===== src/rtl/alu_bist.sv =====
// Built-in self test for a 32-bit ALU: drives LFSR-derived operands through a
// fixed op sequence, compacts results into a MISR and counts zero-flag errors.
module alu_bist #(
  parameter int unsigned NUM_VECTORS = 16,
  parameter logic [31:0] SEED        = 32'h00000001,
  parameter logic [31:0] GOLDEN      = 32'h00000000
) (
  input  logic        clock,
  input  logic        resetn,
  input  logic        start,
  output logic [31:0] a_out,
  output logic [31:0] b_out,
  output logic [3:0]  aluc_out,
  input  logic [31:0] s_in,
  input  logic        z_in,
  output logic        busy,
  output logic        done,
  output logic        pass,
  output logic [31:0] signature,
  output logic [7:0]  z_err_count
);

  localparam int unsigned W       = 32;
  localparam int unsigned OP_W    = 4;
  localparam int unsigned IDX_W   = 4;
  localparam int unsigned CNT_W   = 8;
  localparam logic [IDX_W-1:0] LAST_IDX  = IDX_W'(9);
  localparam logic [CNT_W-1:0] NUM_VEC   = CNT_W'(NUM_VECTORS);
  localparam logic [CNT_W-1:0] ZERR_MAX  = CNT_W'(255);
  localparam logic [W-1:0]     SEED_EFF  = (SEED == '0) ? W'(32'h00000001) : SEED;
  localparam logic [W-1:0]     CRC_POLY  = W'(32'h04C11DB7);
  localparam logic [W-1:0]     LFSR_TAPS = W'(32'h80200003);

  typedef enum logic [1:0] {IDLE, DRIVE, CAPTURE, FIN} state_e;

  state_e             state_q, state_d;
  logic [W-1:0]       lfsr_q, lfsr_d;
  logic [IDX_W-1:0]   idx_q, idx_d;
  logic [CNT_W-1:0]   vcnt_q, vcnt_d;
  logic [W-1:0]       a_q, a_d;
  logic [W-1:0]       b_q, b_d;
  logic [OP_W-1:0]    aluc_q, aluc_d;
  logic               busy_q, busy_d;
  logic               done_q, done_d;
  logic               pass_q, pass_d;
  logic [W-1:0]       sig_q, sig_d;
  logic [CNT_W-1:0]   zerr_q, zerr_d;

  function automatic logic [OP_W-1:0] op_code(input logic [IDX_W-1:0] idx);
    case (idx)
      IDX_W'(0): op_code = 4'b0000;
      IDX_W'(1): op_code = 4'b0100;
      IDX_W'(2): op_code = 4'b0001;
      IDX_W'(3): op_code = 4'b0101;
      IDX_W'(4): op_code = 4'b0010;
      IDX_W'(5): op_code = 4'b0110;
      IDX_W'(6): op_code = 4'b0011;
      IDX_W'(7): op_code = 4'b0111;
      IDX_W'(8): op_code = 4'b1111;
      IDX_W'(9): op_code = 4'b1011;
      default:   op_code = 4'b0000;
    endcase
  endfunction

  function automatic logic [W-1:0] half_swap(input logic [W-1:0] x);
    return {x[15:0], x[31:16]};
  endfunction

  function automatic logic [W-1:0] lfsr_step(input logic [W-1:0] x);
    return (x >> 1) ^ (x[0] ? LFSR_TAPS : '0);
  endfunction

  function automatic logic [W-1:0] misr_next(input logic [W-1:0] sig,
                                             input logic [W-1:0] s,
                                             input logic         z);
    return ((sig << 1) ^ (sig[W-1] ? CRC_POLY : '0)) ^ s ^ {{(W-1){1'b0}}, z};
  endfunction

  // Operands for the next DRIVE are loaded on the edge that enters it, so they
  // are already stable during the DRIVE cycle and held through CAPTURE.
  always_comb begin
    state_d = state_q;
    lfsr_d  = lfsr_q;
    idx_d   = idx_q;
    vcnt_d  = vcnt_q;
    a_d     = a_q;
    b_d     = b_q;
    aluc_d  = aluc_q;
    busy_d  = busy_q;
    done_d  = done_q;
    pass_d  = pass_q;
    sig_d   = sig_q;
    zerr_d  = zerr_q;
    case (state_q)
      IDLE, FIN: begin
        if (start) begin
          state_d = DRIVE;
          lfsr_d  = SEED_EFF;
          sig_d   = '1;
          zerr_d  = '0;
          idx_d   = '0;
          vcnt_d  = '0;
          a_d     = SEED_EFF;
          b_d     = half_swap(SEED_EFF);
          aluc_d  = op_code('0);
          busy_d  = 1'b1;
          done_d  = 1'b0;
          pass_d  = 1'b0;
        end
      end
      DRIVE: begin
        state_d = CAPTURE;
      end
      CAPTURE: begin
        sig_d = misr_next(sig_q, s_in, z_in);
        if ((z_in != (s_in == '0)) && (zerr_q != ZERR_MAX)) begin
          zerr_d = zerr_q + CNT_W'(1);
        end
        if (idx_q != LAST_IDX) begin
          idx_d   = idx_q + IDX_W'(1);
          aluc_d  = op_code(idx_q + IDX_W'(1));
          state_d = DRIVE;
        end else begin
          idx_d  = '0;
          vcnt_d = vcnt_q + CNT_W'(1);
          lfsr_d = lfsr_step(lfsr_q);
          if ((vcnt_q + CNT_W'(1)) == NUM_VEC) begin
            state_d = FIN;
            busy_d  = 1'b0;
            done_d  = 1'b1;
            pass_d  = (sig_d == GOLDEN) && (zerr_d == '0);
          end else begin
            state_d = DRIVE;
            a_d     = lfsr_step(lfsr_q);
            b_d     = half_swap(lfsr_step(lfsr_q));
            aluc_d  = op_code('0);
          end
        end
      end
      default: state_d = IDLE;
    endcase
  end

  always_ff @(posedge clock or negedge resetn) begin
    if (!resetn) begin
      state_q <= IDLE;
      lfsr_q  <= SEED_EFF;
      idx_q   <= '0;
      vcnt_q  <= '0;
      a_q     <= '0;
      b_q     <= '0;
      aluc_q  <= '0;
      busy_q  <= 1'b0;
      done_q  <= 1'b0;
      pass_q  <= 1'b0;
      sig_q   <= '0;
      zerr_q  <= '0;
    end else begin
      state_q <= state_d;
      lfsr_q  <= lfsr_d;
      idx_q   <= idx_d;
      vcnt_q  <= vcnt_d;
      a_q     <= a_d;
      b_q     <= b_d;
      aluc_q  <= aluc_d;
      busy_q  <= busy_d;
      done_q  <= done_d;
      pass_q  <= pass_d;
      sig_q   <= sig_d;
      zerr_q  <= zerr_d;
    end
  end

  assign a_out       = a_q;
  assign b_out       = b_q;
  assign aluc_out    = aluc_q;
  assign busy        = busy_q;
  assign done        = done_q;
  assign pass        = pass_q;
  assign signature   = sig_q;
  assign z_err_count = zerr_q;

endmodule


===== config.mk =====
export PLATFORM = ihp-sg13g2
export DESIGN_NAME = alu_bist
export DESIGN_NICKNAME = d
export VERILOG_FILES = /design/src/rtl/alu_bist.sv
export SDC_FILE = /design/constraint.sdc
export NUM_CORES = 1
export LEC_CHECK = 0
export ABC_AREA = 1
export BUFFER_PORTS_ARGS = -buffer_cell sg13g2_buf_2
export CAP_MARGIN = 40
export CORE_UTILIZATION = 55
export CTS_BUF_LIST = sg13g2_buf_8 sg13g2_buf_16
export DETAILED_ROUTE_END_ITERATION = 10
export GPL_TIMING_DRIVEN = 0
export PLACE_DENSITY = 0.94
export SYNTH_ARGS = -nofsm -noshare
export SYNTH_HDL_FRONTEND = slang
export SYNTH_SLANG_ARGS = --single-unit

===== constraint.sdc =====
create_clock -name clock -period 3.95 [get_ports clock]
set_clock_uncertainty 0.1 [all_clocks]
set_input_delay 1.185 -clock clock [delete_from_list [all_inputs] [get_ports clock]]
set_output_delay 1.185 -clock clock [all_outputs]
set_load 0.1 [all_outputs]

==> results.md, run 1 <==
- Status: complete, but fails checks
- Failing checks: fanout limit
- Max Clk Rate: 426 MHz
- Syn Inst Count: 687
- TritonRoute pass-1 iters: 4
- Die ar.: 30900 sq um
- Drt drc: 0
- WS Path Type: in2reg
- I/O pin count: 147
- Minimum clock period: 2.35 ns
- Num CTS Buffers: 49
- Pre-CTS WS: 1.28 ns
- Mapped cell area: 10900 sq um
- Clk pwr share: 34.2%
- Placer Congestion: 0.518
- Critical hold path startpoint: busy
- Max-slew violations: 0
- Total gr overflow: 0
- Core area: 19100 sq um
- Post-CTS Resized: 0
- Initial antenna violation count: 0
- Initial Util: 57.2%
- Worst rel slew slack: 89.1%
- Share of cells above drive strength 1: 23.9%
- CP bufs+invs: 8
- Largest net degree at the start of global routing: 17
- Routed Antenna Nets: 0
- Maximum vdd drop: 5.48 mV
- Least-Margin Pin Slew: 0.274 ns
- Cell with the most instances after synthesis: dfrbpq_1
- Max-fanout violation count: 1
- Diodes inserted: 0
- Via count: 5790
- Ys flop type: dfrbpq_1
- Worst-path clk slew: 0.03 ns
- RSZ-0062 raised after global routing: false
- Critical Path AT: 2.46 ns
- Crit end category: register
- Clock root buffer: buf_8
- Global-route wire length before repair: 41300 um
- CTS tree: built
- Final wirelength: 27000 um
- Synth top cells by count: 125 x dfrbpq_1, 121 x nand2_1, 98 x inv_1, 79 x o21ai_1, 50 x nor2_1
- Post-CTS setup buffer count: 0
- IO Port Bufs: 146
- Gate power share: 25.7%
- Worst reg2reg path endpoint: pass
- H-tree Lvls: 5
- Placed wire-length estimate: 18400 um
- Tapcells: 0
- Sequential share of power: 40.1%
- Die span in x: 176 um
- Nets@finish: 965
- Pleak: 451 nW
- Clock Path Buffers: 3
- Hold Path End: busy
- Synth Register Bits: 125
- Worst Setup Slack, final: 1.60 ns
- Layout area overhead: 29.1%
- Routed length per instance: 29.0 um
- Yosys warns: 1
- Hold slack: 0.198 ns
- Vias in the first global route: 5663
- Top-area cell type share of the netlist area: 56.1%
- FP Rows: 36
- Crit-path max cell delay: 0.17 ns
- CP required: 4.06 ns
- CTS sink cnt: 125
- CP Max Fanout: 8
- Maxcap violations: 0
- Hold Buf Count CTS: 0
- Worst path slowest cell: buf_1
- Setup violators final: 0
- Worst reg2reg path depth: 12
- Setup TNS: 0 ns
- CP Cell Sequence: buf_2, nor3_2, nor2_2, buf_1, inv_2, nor2_2, buf_8, inv_4, a21oi_2, inv_2, buf_4, buf_1, nand2_1, o21ai_1
- Die Y: 176 um
- Hold Violations, Final: 0
- Fill cells: 682
- Worst skew pair latency: 0.36 ns
- Multi-input logic area: 3720 sq um
- Synthesized Nets: 723
- FF+latch area: 6120 sq um
- Mean Syn Cell Area: 15.9 sq um
- Crit path launch type: input port
- CP delay by family, top: buffers and inverters
- P per Cell Area: 351 nW/um^2
- Vias per inst: 6.23
- Sw frac: 30.7%
- Hold depth: 2
- Internal power: 3.43 mW
- Drt initial violations: 416
- Period utilization: 59.4%
- Top cells by area, synth: dfrbpq_1 56%, nand2_1 8.0%, o21ai_1 6.6%
- Total GRT Usage: 11.8%
- R2R setup slack: 2.14 ns
- Dominant cell type by area after synthesis: dfrbpq_1
- R2r startpoint: signature[31]
- Seq/Total Area, Yosys: 56.1%
- NetSw: 1.52 mW
- Hold WC Path Type: reg2reg
- Synth unique cells: 29
[worst register-to-register path, stage delays in order, from the launching register on]
cell,delay (ns)
dfrbpq_1,0.17
buf_2,0.15
inv_4,0.05
buf_1,0.24
xnor2_1,0.23
nand2_1,0.14
nor3_1,0.11
nand2_1,0.07
nor3_1,0.14
nand3_1,0.12
nor2b_1,0.07
nand3_1,0.08
nand2_1,0.04
[flip-flops by register name, indices dropped and copies added, names as in the netlist]
register,count
lfsr_q,32
state_q,2
vcnt_q,8
busy,1
b_out,1
aluc_out,4
done,1
z_err_count,8
pass,1
signature,32
a_out,31
idx_q,4
[placed cells by master (no fill, tap or decap), drive strengths merged, types with 2 or more instances in the layout]
cell	synthesis	routed
nand2b	3	3
a21oi	18	18
dfrbpq	125	125
xor2	13	13
inv	105	108
nand4	2	2
nand3	12	12
o21ai	79	79
xnor2	40	40
nor3	13	13
nor2	54	54
nor4	3	3
a21o	2	2
nand2	124	124
a22oi	31	31
nor2b	4	4
buf	57	297
[metal layers]
layer   share of wire, %  wire [um]  vias to the layer above  GRT usage [%]
Metal4               7.3       1960                        7          0.745
Metal2                53      14200                     2735           32.0
Metal1                 -          -                     2750              -
Metal3                40      10800                      298           16.3
Metal5              0.10         27                        -              0
[worst max-delay path by stage]
stage                  from        end  slack (ns)  depth (start not counted)
floorplan           s_in[2]       pass        1.69                         12
global placement     resetn   a_out[4]        0.91                          1
detailed placement    start  a_out[19]        1.28                         14
CTS                   start  a_out[23]        1.64                         14
global route          start  a_out[19]        1.52                         14
finish                start  a_out[12]        1.60                         14
[cells by family (layout without fill, tap and decap cells)]
group           count (synthesis)  after routing  synth area share, %
simple gates                  217            217                 15.5
buf+inv                       162            405                 9.81
compound gates                130            130                 11.5
flops                         125            125                 56.1
xor+xnor                       53             53                 7.05
[final cells by class]
class	count	area share (%)
clock buffers	49	10.7
flip-flops and latches	125	43.5
plain buffers	57	3.40
clock inverters	3	0.116
inverters	105	4.20
multi-input cells	400	26.4
repair buffers	191	11.7
[through the flow]
stage | cells | area, sq um | power (mW) | utilization [%]
2_1_floorplan | 687 | 10900 | 2.88 | -
3_3_place_gp | 833 | 12200 | 3.15 | 64.2
3_5_place_dp | 878 | 12600 | 3.22 | 65.9
4_1_cts | 930 | 14100 | 4.93 | 73.9
5_1_grt | 930 | 14100 | 5.11 | 73.9
6_report | 930 | 14100 | 4.94 | 73.9
[power by group through the flow]
stage	clock network, mW	logic, mW	registers [mW]
after floorplan	0	0.512	2.37
after global placement	0	1.16	1.99
after detailed placement	0	1.23	1.99
after CTS	1.69	1.26	1.98
after global routing	1.76	1.35	2.00
final	1.69	1.27	1.98
(Power assumes the default switching activity.)
==> run 2, diff against run 1 <==
- CORE_UTILIZATION: 55 -> 49
- PLACE_DENSITY: 0.94 -> 0.9
- clock period: 3.95 -> 2.1 ns (I/O delays scaled with it)
==> run 2 against run 1 <==
Compared with the run above: register-to-register slack worse by 1.8 ns; hold slack worse by 0.0082 ns; via count fell by 9.4%; routed wire length is 13% lower; first-iteration DRC count down 9.9%; critical path depth down 2; largest cell class unchanged; sequential power is 88% higher; sequential share of layout area unchanged; clock power up 86%; the run still ends with fanout limit unresolved.
==> results.md, run 2 (synthesized netlist as in run 1, its figures left out) <==
- Setup violators final: 0
- Pwr Total: 9.22 mW
- Vias in the first global route: 5418
- Max-slew violations: 0
- Routed length per instance: 25.1 um
- NetSw: 2.78 mW
- Tapcells: 0
- Vias per inst: 5.64
- Core area: 21900 sq um
- Pleak: 602 nW
- Clock Path Buffers: 3
- Die ar.: 34000 sq um
- Status: complete, but fails checks
- TritonRoute pass-1 iters: 4
- Util after Layout: 64.2%
- Global-route wire length before repair: 37100 um
- Period utilization: 85.0%
- Clock root buffer: buf_8
- Failing checks: fanout limit
- Routed wl Metal3: 10300 um
- FP Rows: 39
- Die span in x: 184 um
- Total GRT Usage: 9.49%
- CP required: 2.24 ns
- DP Area: 12600 sq um
- CTS sink cnt: 125
- Metal2 wire length: 12400 um
- Maximum vdd drop: 11.2 mV
- Worst path slowest cell: buf_1
- Worst-path clk slew: 0.02 ns
- Clk pwr share: 34.2%
- Worst rel slew slack: 89.9%
- Crit end category: register
- Hold WC Path Type: reg2reg
- Largest net degree at the start of global routing: 17
- Initial Util: 49.8%
- Die Y: 184 um
- Minimum clock period: 1.79 ns
- CP dominant cell by count: nand2_1
- Placer Congestion: 0.556
- Max Clk Rate: 560 MHz
- Share of cells above drive strength 1: 23.9%
- Routed Antenna Nets: 0
- Drt initial violations: 375
- Least-Margin Pin Slew: 0.254 ns
- Multi-input logic area: 3720 sq um
- Maxcap violations: 0
- FF+latch area: 6120 sq um
- Setup TNS: 0 ns
- Crit-path max cell delay: 0.23 ns
- Nets@finish: 965
- GR Layer Usage Metal4: 0%
- Via count: 5247
- Sw frac: 30.1%
- Max-fanout violation count: 1
- Final wirelength: 23400 um
- Post-CTS Resized: 0
- H-tree Lvls: 5
- Num CTS Buffers: 49
- CP delay by family, top: simple AND/OR/NAND/NOR gates
- Internal power: 6.44 mW
- RSZ-0062 raised after global routing: false
- Crit path launch type: register
- P per Cell Area: 655 nW/um^2
- Total gr overflow: 0
- Gate power share: 25.5%
- Commonest non-fill, non-tap cell in the layout: buf_2
- Hold Violations, Final: 0
- CP Max Fanout: 8
- Final instance area: 14100 sq um
- Metal2 Use GR: 24.1%
- Gr busiest metal: Metal2
- Critical Path AT: 1.92 ns
- Hold Buf Count CTS: 0
- Post-CTS setup buffer count: 0
- Most frequent cells in the layout: 148 x buf_2, 125 x dfrbpq_1, 121 x nand2_1, 101 x inv_1, 94 x buf_1
- CTS tree: built
- Fill cells: 1051
- Layout area overhead: 29.1%
- Placed wire-length estimate: 17900 um
- Drt drc: 0
- WS Path Type: reg2reg
- Worst skew pair latency: 0.36 ns
- CP bufs+invs: 3
- CP Cell Sequence: buf_2, inv_4, buf_1, xnor2_1, nand2_1, nor3_1, nand2_1, nor3_1, nand3_1, nor2b_1, nand3_1, nand2_1
- Metal4 wire len: 670 um
- Metal3 usage in global routing: 14.8%
- I/O pin count: 147
- Diodes inserted: 0
- Sequential share of power: 40.3%
- IO Port Bufs: 146
- Initial antenna violation count: 0
## run 2: cell counts in the layout (fill, tap and decap cells not counted)
Identical to the previous run, type by type.
## run 2: tightest hold or removal path: stages, from the launching register on
cell and delay [ns]:
dfrbpq_1 0.17, nand2_1 0.04, nand2_1 0.04
## run 2: cell type report
class | count | share of cell area, %
Sequential cell | 125 | 43.5
Multi-Input combinational cell | 400 | 26.4
Timing Repair Buffer | 191 | 11.7
Clock buffer | 49 | 10.7
Inverter | 105 | 4.20
Buffer | 57 | 3.40
Clock inverter | 3 | 0.116
## run 2: power by group through the flow
stage | clock network [mW] | registers, mW | logic [mW]
after floorplan | 0 | 4.45 | 0.962
after global routing | 3.30 | 3.74 | 2.53
after detailed placement | 0 | 3.74 | 2.34
final | 3.15 | 3.72 | 2.35
after CTS | 3.17 | 3.72 | 2.36
after global placement | 0 | 3.74 | 2.18
## run 2: final timing paths
| kind | start | depth (start not counted) | slack, ns | end |
|---|---|---|---|---|
| worst max-delay path | signature[31] | 12 | 0.31 | pass |
| worst min-delay path | pass | 2 | 0.19 | pass |
| worst max register to register | signature[31] | 12 | 0.31 | pass |
| worst min register to register | pass | 2 | 0.19 | pass |
| max in group asynchronous | resetn | 5 | 0.69 | a_out[1] |
| min in group asynchronous | resetn | 2 | 0.53 | signature[8] |
## run 2: per-stage QoR
stage | instances | hold WS, ns | setup slack (ns)
finish | 930 | 0.190 | 0.314
global route | 930 | 0.206 | 0.0538
CTS | 930 | 0.191 | 0.276
detailed placement | 878 | 0.183 | 0.0144
global placement | 833 | 0.177 | -0.379
floorplan | 687 | 0.167 | 0.392
## run 2: metal layers
metal   share of wire (%)  vias to the layer above
Metal1                  -                     2745
Metal2                 53                     2376
Metal3                 44                      126
Metal4                2.9                        0
Metal5                  0                        -
==> run 3, diff against run 2 <==
- CELL_PAD_IN_SITES_DETAIL_PLACEMENT: unset -> 0
- CELL_PAD_IN_SITES_GLOBAL_PLACEMENT: unset -> 1
- CORE_UTILIZATION: 49 -> 39
- PLACE_DENSITY: 0.9 -> 0.91
==> run 3 against run 2 <==
Compared with the run above: the flow still finishes with violations (fanout limit); highest routed layer is now Metal5; count of clock-buffer cells in the layout stayed put; first-iteration DRC count shrank 24%; hold slack worse by 0.0067 ns; maximum frequency is 0.93% higher; sequential power barely moved; critical endpoint is now a_out[23]; sequential share of layout area is essentially flat; largest power group unchanged; design area is essentially flat; sequential cell count unchanged; non-clock buffer count is 1 lower.
==> results.md, run 3 (synthesized netlist as in run 1, its figures left out) <==
- Final wirelength: 23100 um
- Maxcap violations: 0
- Post-CTS setup buffer count: 0
- Period utilization: 84.2%
- Most frequent cells in the layout: 148 x buf_2, 125 x dfrbpq_1, 121 x nand2_1, 101 x inv_1, 93 x buf_1
- Routed wl Metal3: 10800 um
- Die Y: 202 um
- FP Rows: 43
- Drt drc: 0
- TritonRoute pass-1 iters: 4
- Worst reg2reg path depth: 16
- Max-fanout violation count: 1
- Share of cells above drive strength 1: 23.9%
- Util after Layout: 51.9%
- Hold Violations, Final: 0
- Critical Path AT: 1.91 ns
- Placed wire-length estimate: 17900 um
- Metal4 wire len: 323 um
- Metal2 wire length: 12000 um
- Die span in x: 202 um
- Minimum clock period: 1.77 ns
- Die ar.: 40900 sq um
- Pwr Total: 9.21 mW
- Hold Buf Count CTS: 0
- Crit path launch type: input port
- NetSw: 2.76 mW
- Clock Path Buffers: 3
- Sw frac: 30.0%
- CP required: 2.24 ns
- Drt initial violations: 286
- Clk pwr share: 34.3%
- Commonest non-fill, non-tap cell in the layout: buf_2
- Initial Util: 40.2%
- Non-Filler Instances: 929
- Initial antenna violation count: 0
- Tapcells: 0
- Total GRT Usage: 7.68%
- Vias in the first global route: 5422
- IO Port Bufs: 146
- CTS sink cnt: 125
- Hold Path End: aluc_out[3]
- Failing checks: fanout limit
- Placer Congestion: 0.553
- Least-Margin Pin Slew: 0.250 ns
- Via count: 5051
- Status: complete, but fails checks
- Vias per inst: 5.44
- Hold slack: 0.183 ns
- Worst reg2reg path endpoint: a_out[23]
- P per Cell Area: 654 nW/um^2
- Worst skew pair latency: 0.36 ns
- Gate power share: 25.4%
- Core area: 27200 sq um
- I/O pin count: 147
- Worst rel slew slack: 90.0%
- Fill cells: 1563
- R2R setup slack: 0.36 ns
- Crit end category: register
- Clock root buffer: buf_8
- Nets@finish: 964
- Maximum vdd drop: 8.99 mV
- Diodes inserted: 0
- Worst-path clk slew: 0.03 ns
- Routed length per instance: 24.8 um
- Highest metal used: Metal5
- Routed Antenna Nets: 0
- Hold WC Path Type: reg2reg
- Total gr overflow: 0
- H-tree Lvls: 5
- Global-route wire length before repair: 36400 um
- Pleak: 908 nW
- Layout area overhead: 29.0%
- Internal power: 6.45 mW
- Hold depth: 2
- Max-slew violations: 0
- RSZ-0062 raised after global routing: false
- Placed Instances: 877
- Post-CTS Resized: 0
- Max Clk Rate: 565 MHz
- Num CTS Buffers: 49
- Critical hold path startpoint: aluc_out[3]
- WS Path Type: in2reg
- Setup TNS: 0 ns
- R2r startpoint: state_q[1]
- Setup violators final: 0
- CP Max Fanout: 8
- Sequential share of power: 40.4%
- Largest net degree at the start of global routing: 17
- CTS tree: built
run 3: changes by cell type in the layout (fill, tap and decap cells not counted), sizes merged:
cell and change:
buf -1
run 3: cell type report:
class	count	area, sq um	share of cell area, %
sequential	125	6120	43.5
multi-input combinational	400	3720	26.4
timing repair buffer	190	1640	11.7
clock buffer	49	1500	10.7
inverter	105	591	4.20
buffer	57	479	3.40
clock inverter	3	16.3	0.116
run 3: through the flow:
step           cell area [sq um]  setup WS [ns]
3_3_place_gp               12200         -0.443
2_1_floorplan              10900          0.392
4_1_cts                    14100          0.317
6_report                   14100          0.331
3_5_place_dp               12600    -0.00000511
5_1_grt                    14100          0.181
run 3: worst max-delay path: stages:
cell	delay [ns]
buf_2	0.06
nor3_2	0.14
nor2_2	0.08
buf_1	0.16
inv_2	0.06
nor2_2	0.04
buf_8	0.09
inv_4	0.05
a21oi_2	0.04
inv_2	0.08
buf_4	0.11
buf_1	0.19
nand2_1	0.12
o21ai_1	0.05
run 3: routing by layer:
| layer | vias up | global-route usage (%) |
|---|---|---|
| Metal3 | 73 | 12.9 |
| Metal4 | 4 | 0.0755 |
| Metal2 | 2237 | 18.2 |
| Metal1 | 2737 | - |
| Metal5 | - | 0 |
run 3: worst max-delay path by stage:
stage / startpoint / end / slack (ns)
6_report: start / a_out[23] / 0.33
5_1_grt: signature[31] / pass / 0.18
4_1_cts: signature[31] / pass / 0.32
3_5_place_dp: start / a_out[22] / -0.000005
3_3_place_gp: resetn / a_out[11] / -0.44
2_1_floorplan: s_in[2] / pass / 0.39
run 3: power by group through the flow:
stage          clock [mW]  sequential (mW)  combinational (mW)
4_1_cts              3.19             3.72                2.35
6_report             3.15             3.72                2.34
3_3_place_gp            0             3.74                2.22
5_1_grt              3.32             3.74                2.53
2_1_floorplan           0             4.45               0.962
3_5_place_dp            0             3.74                2.34
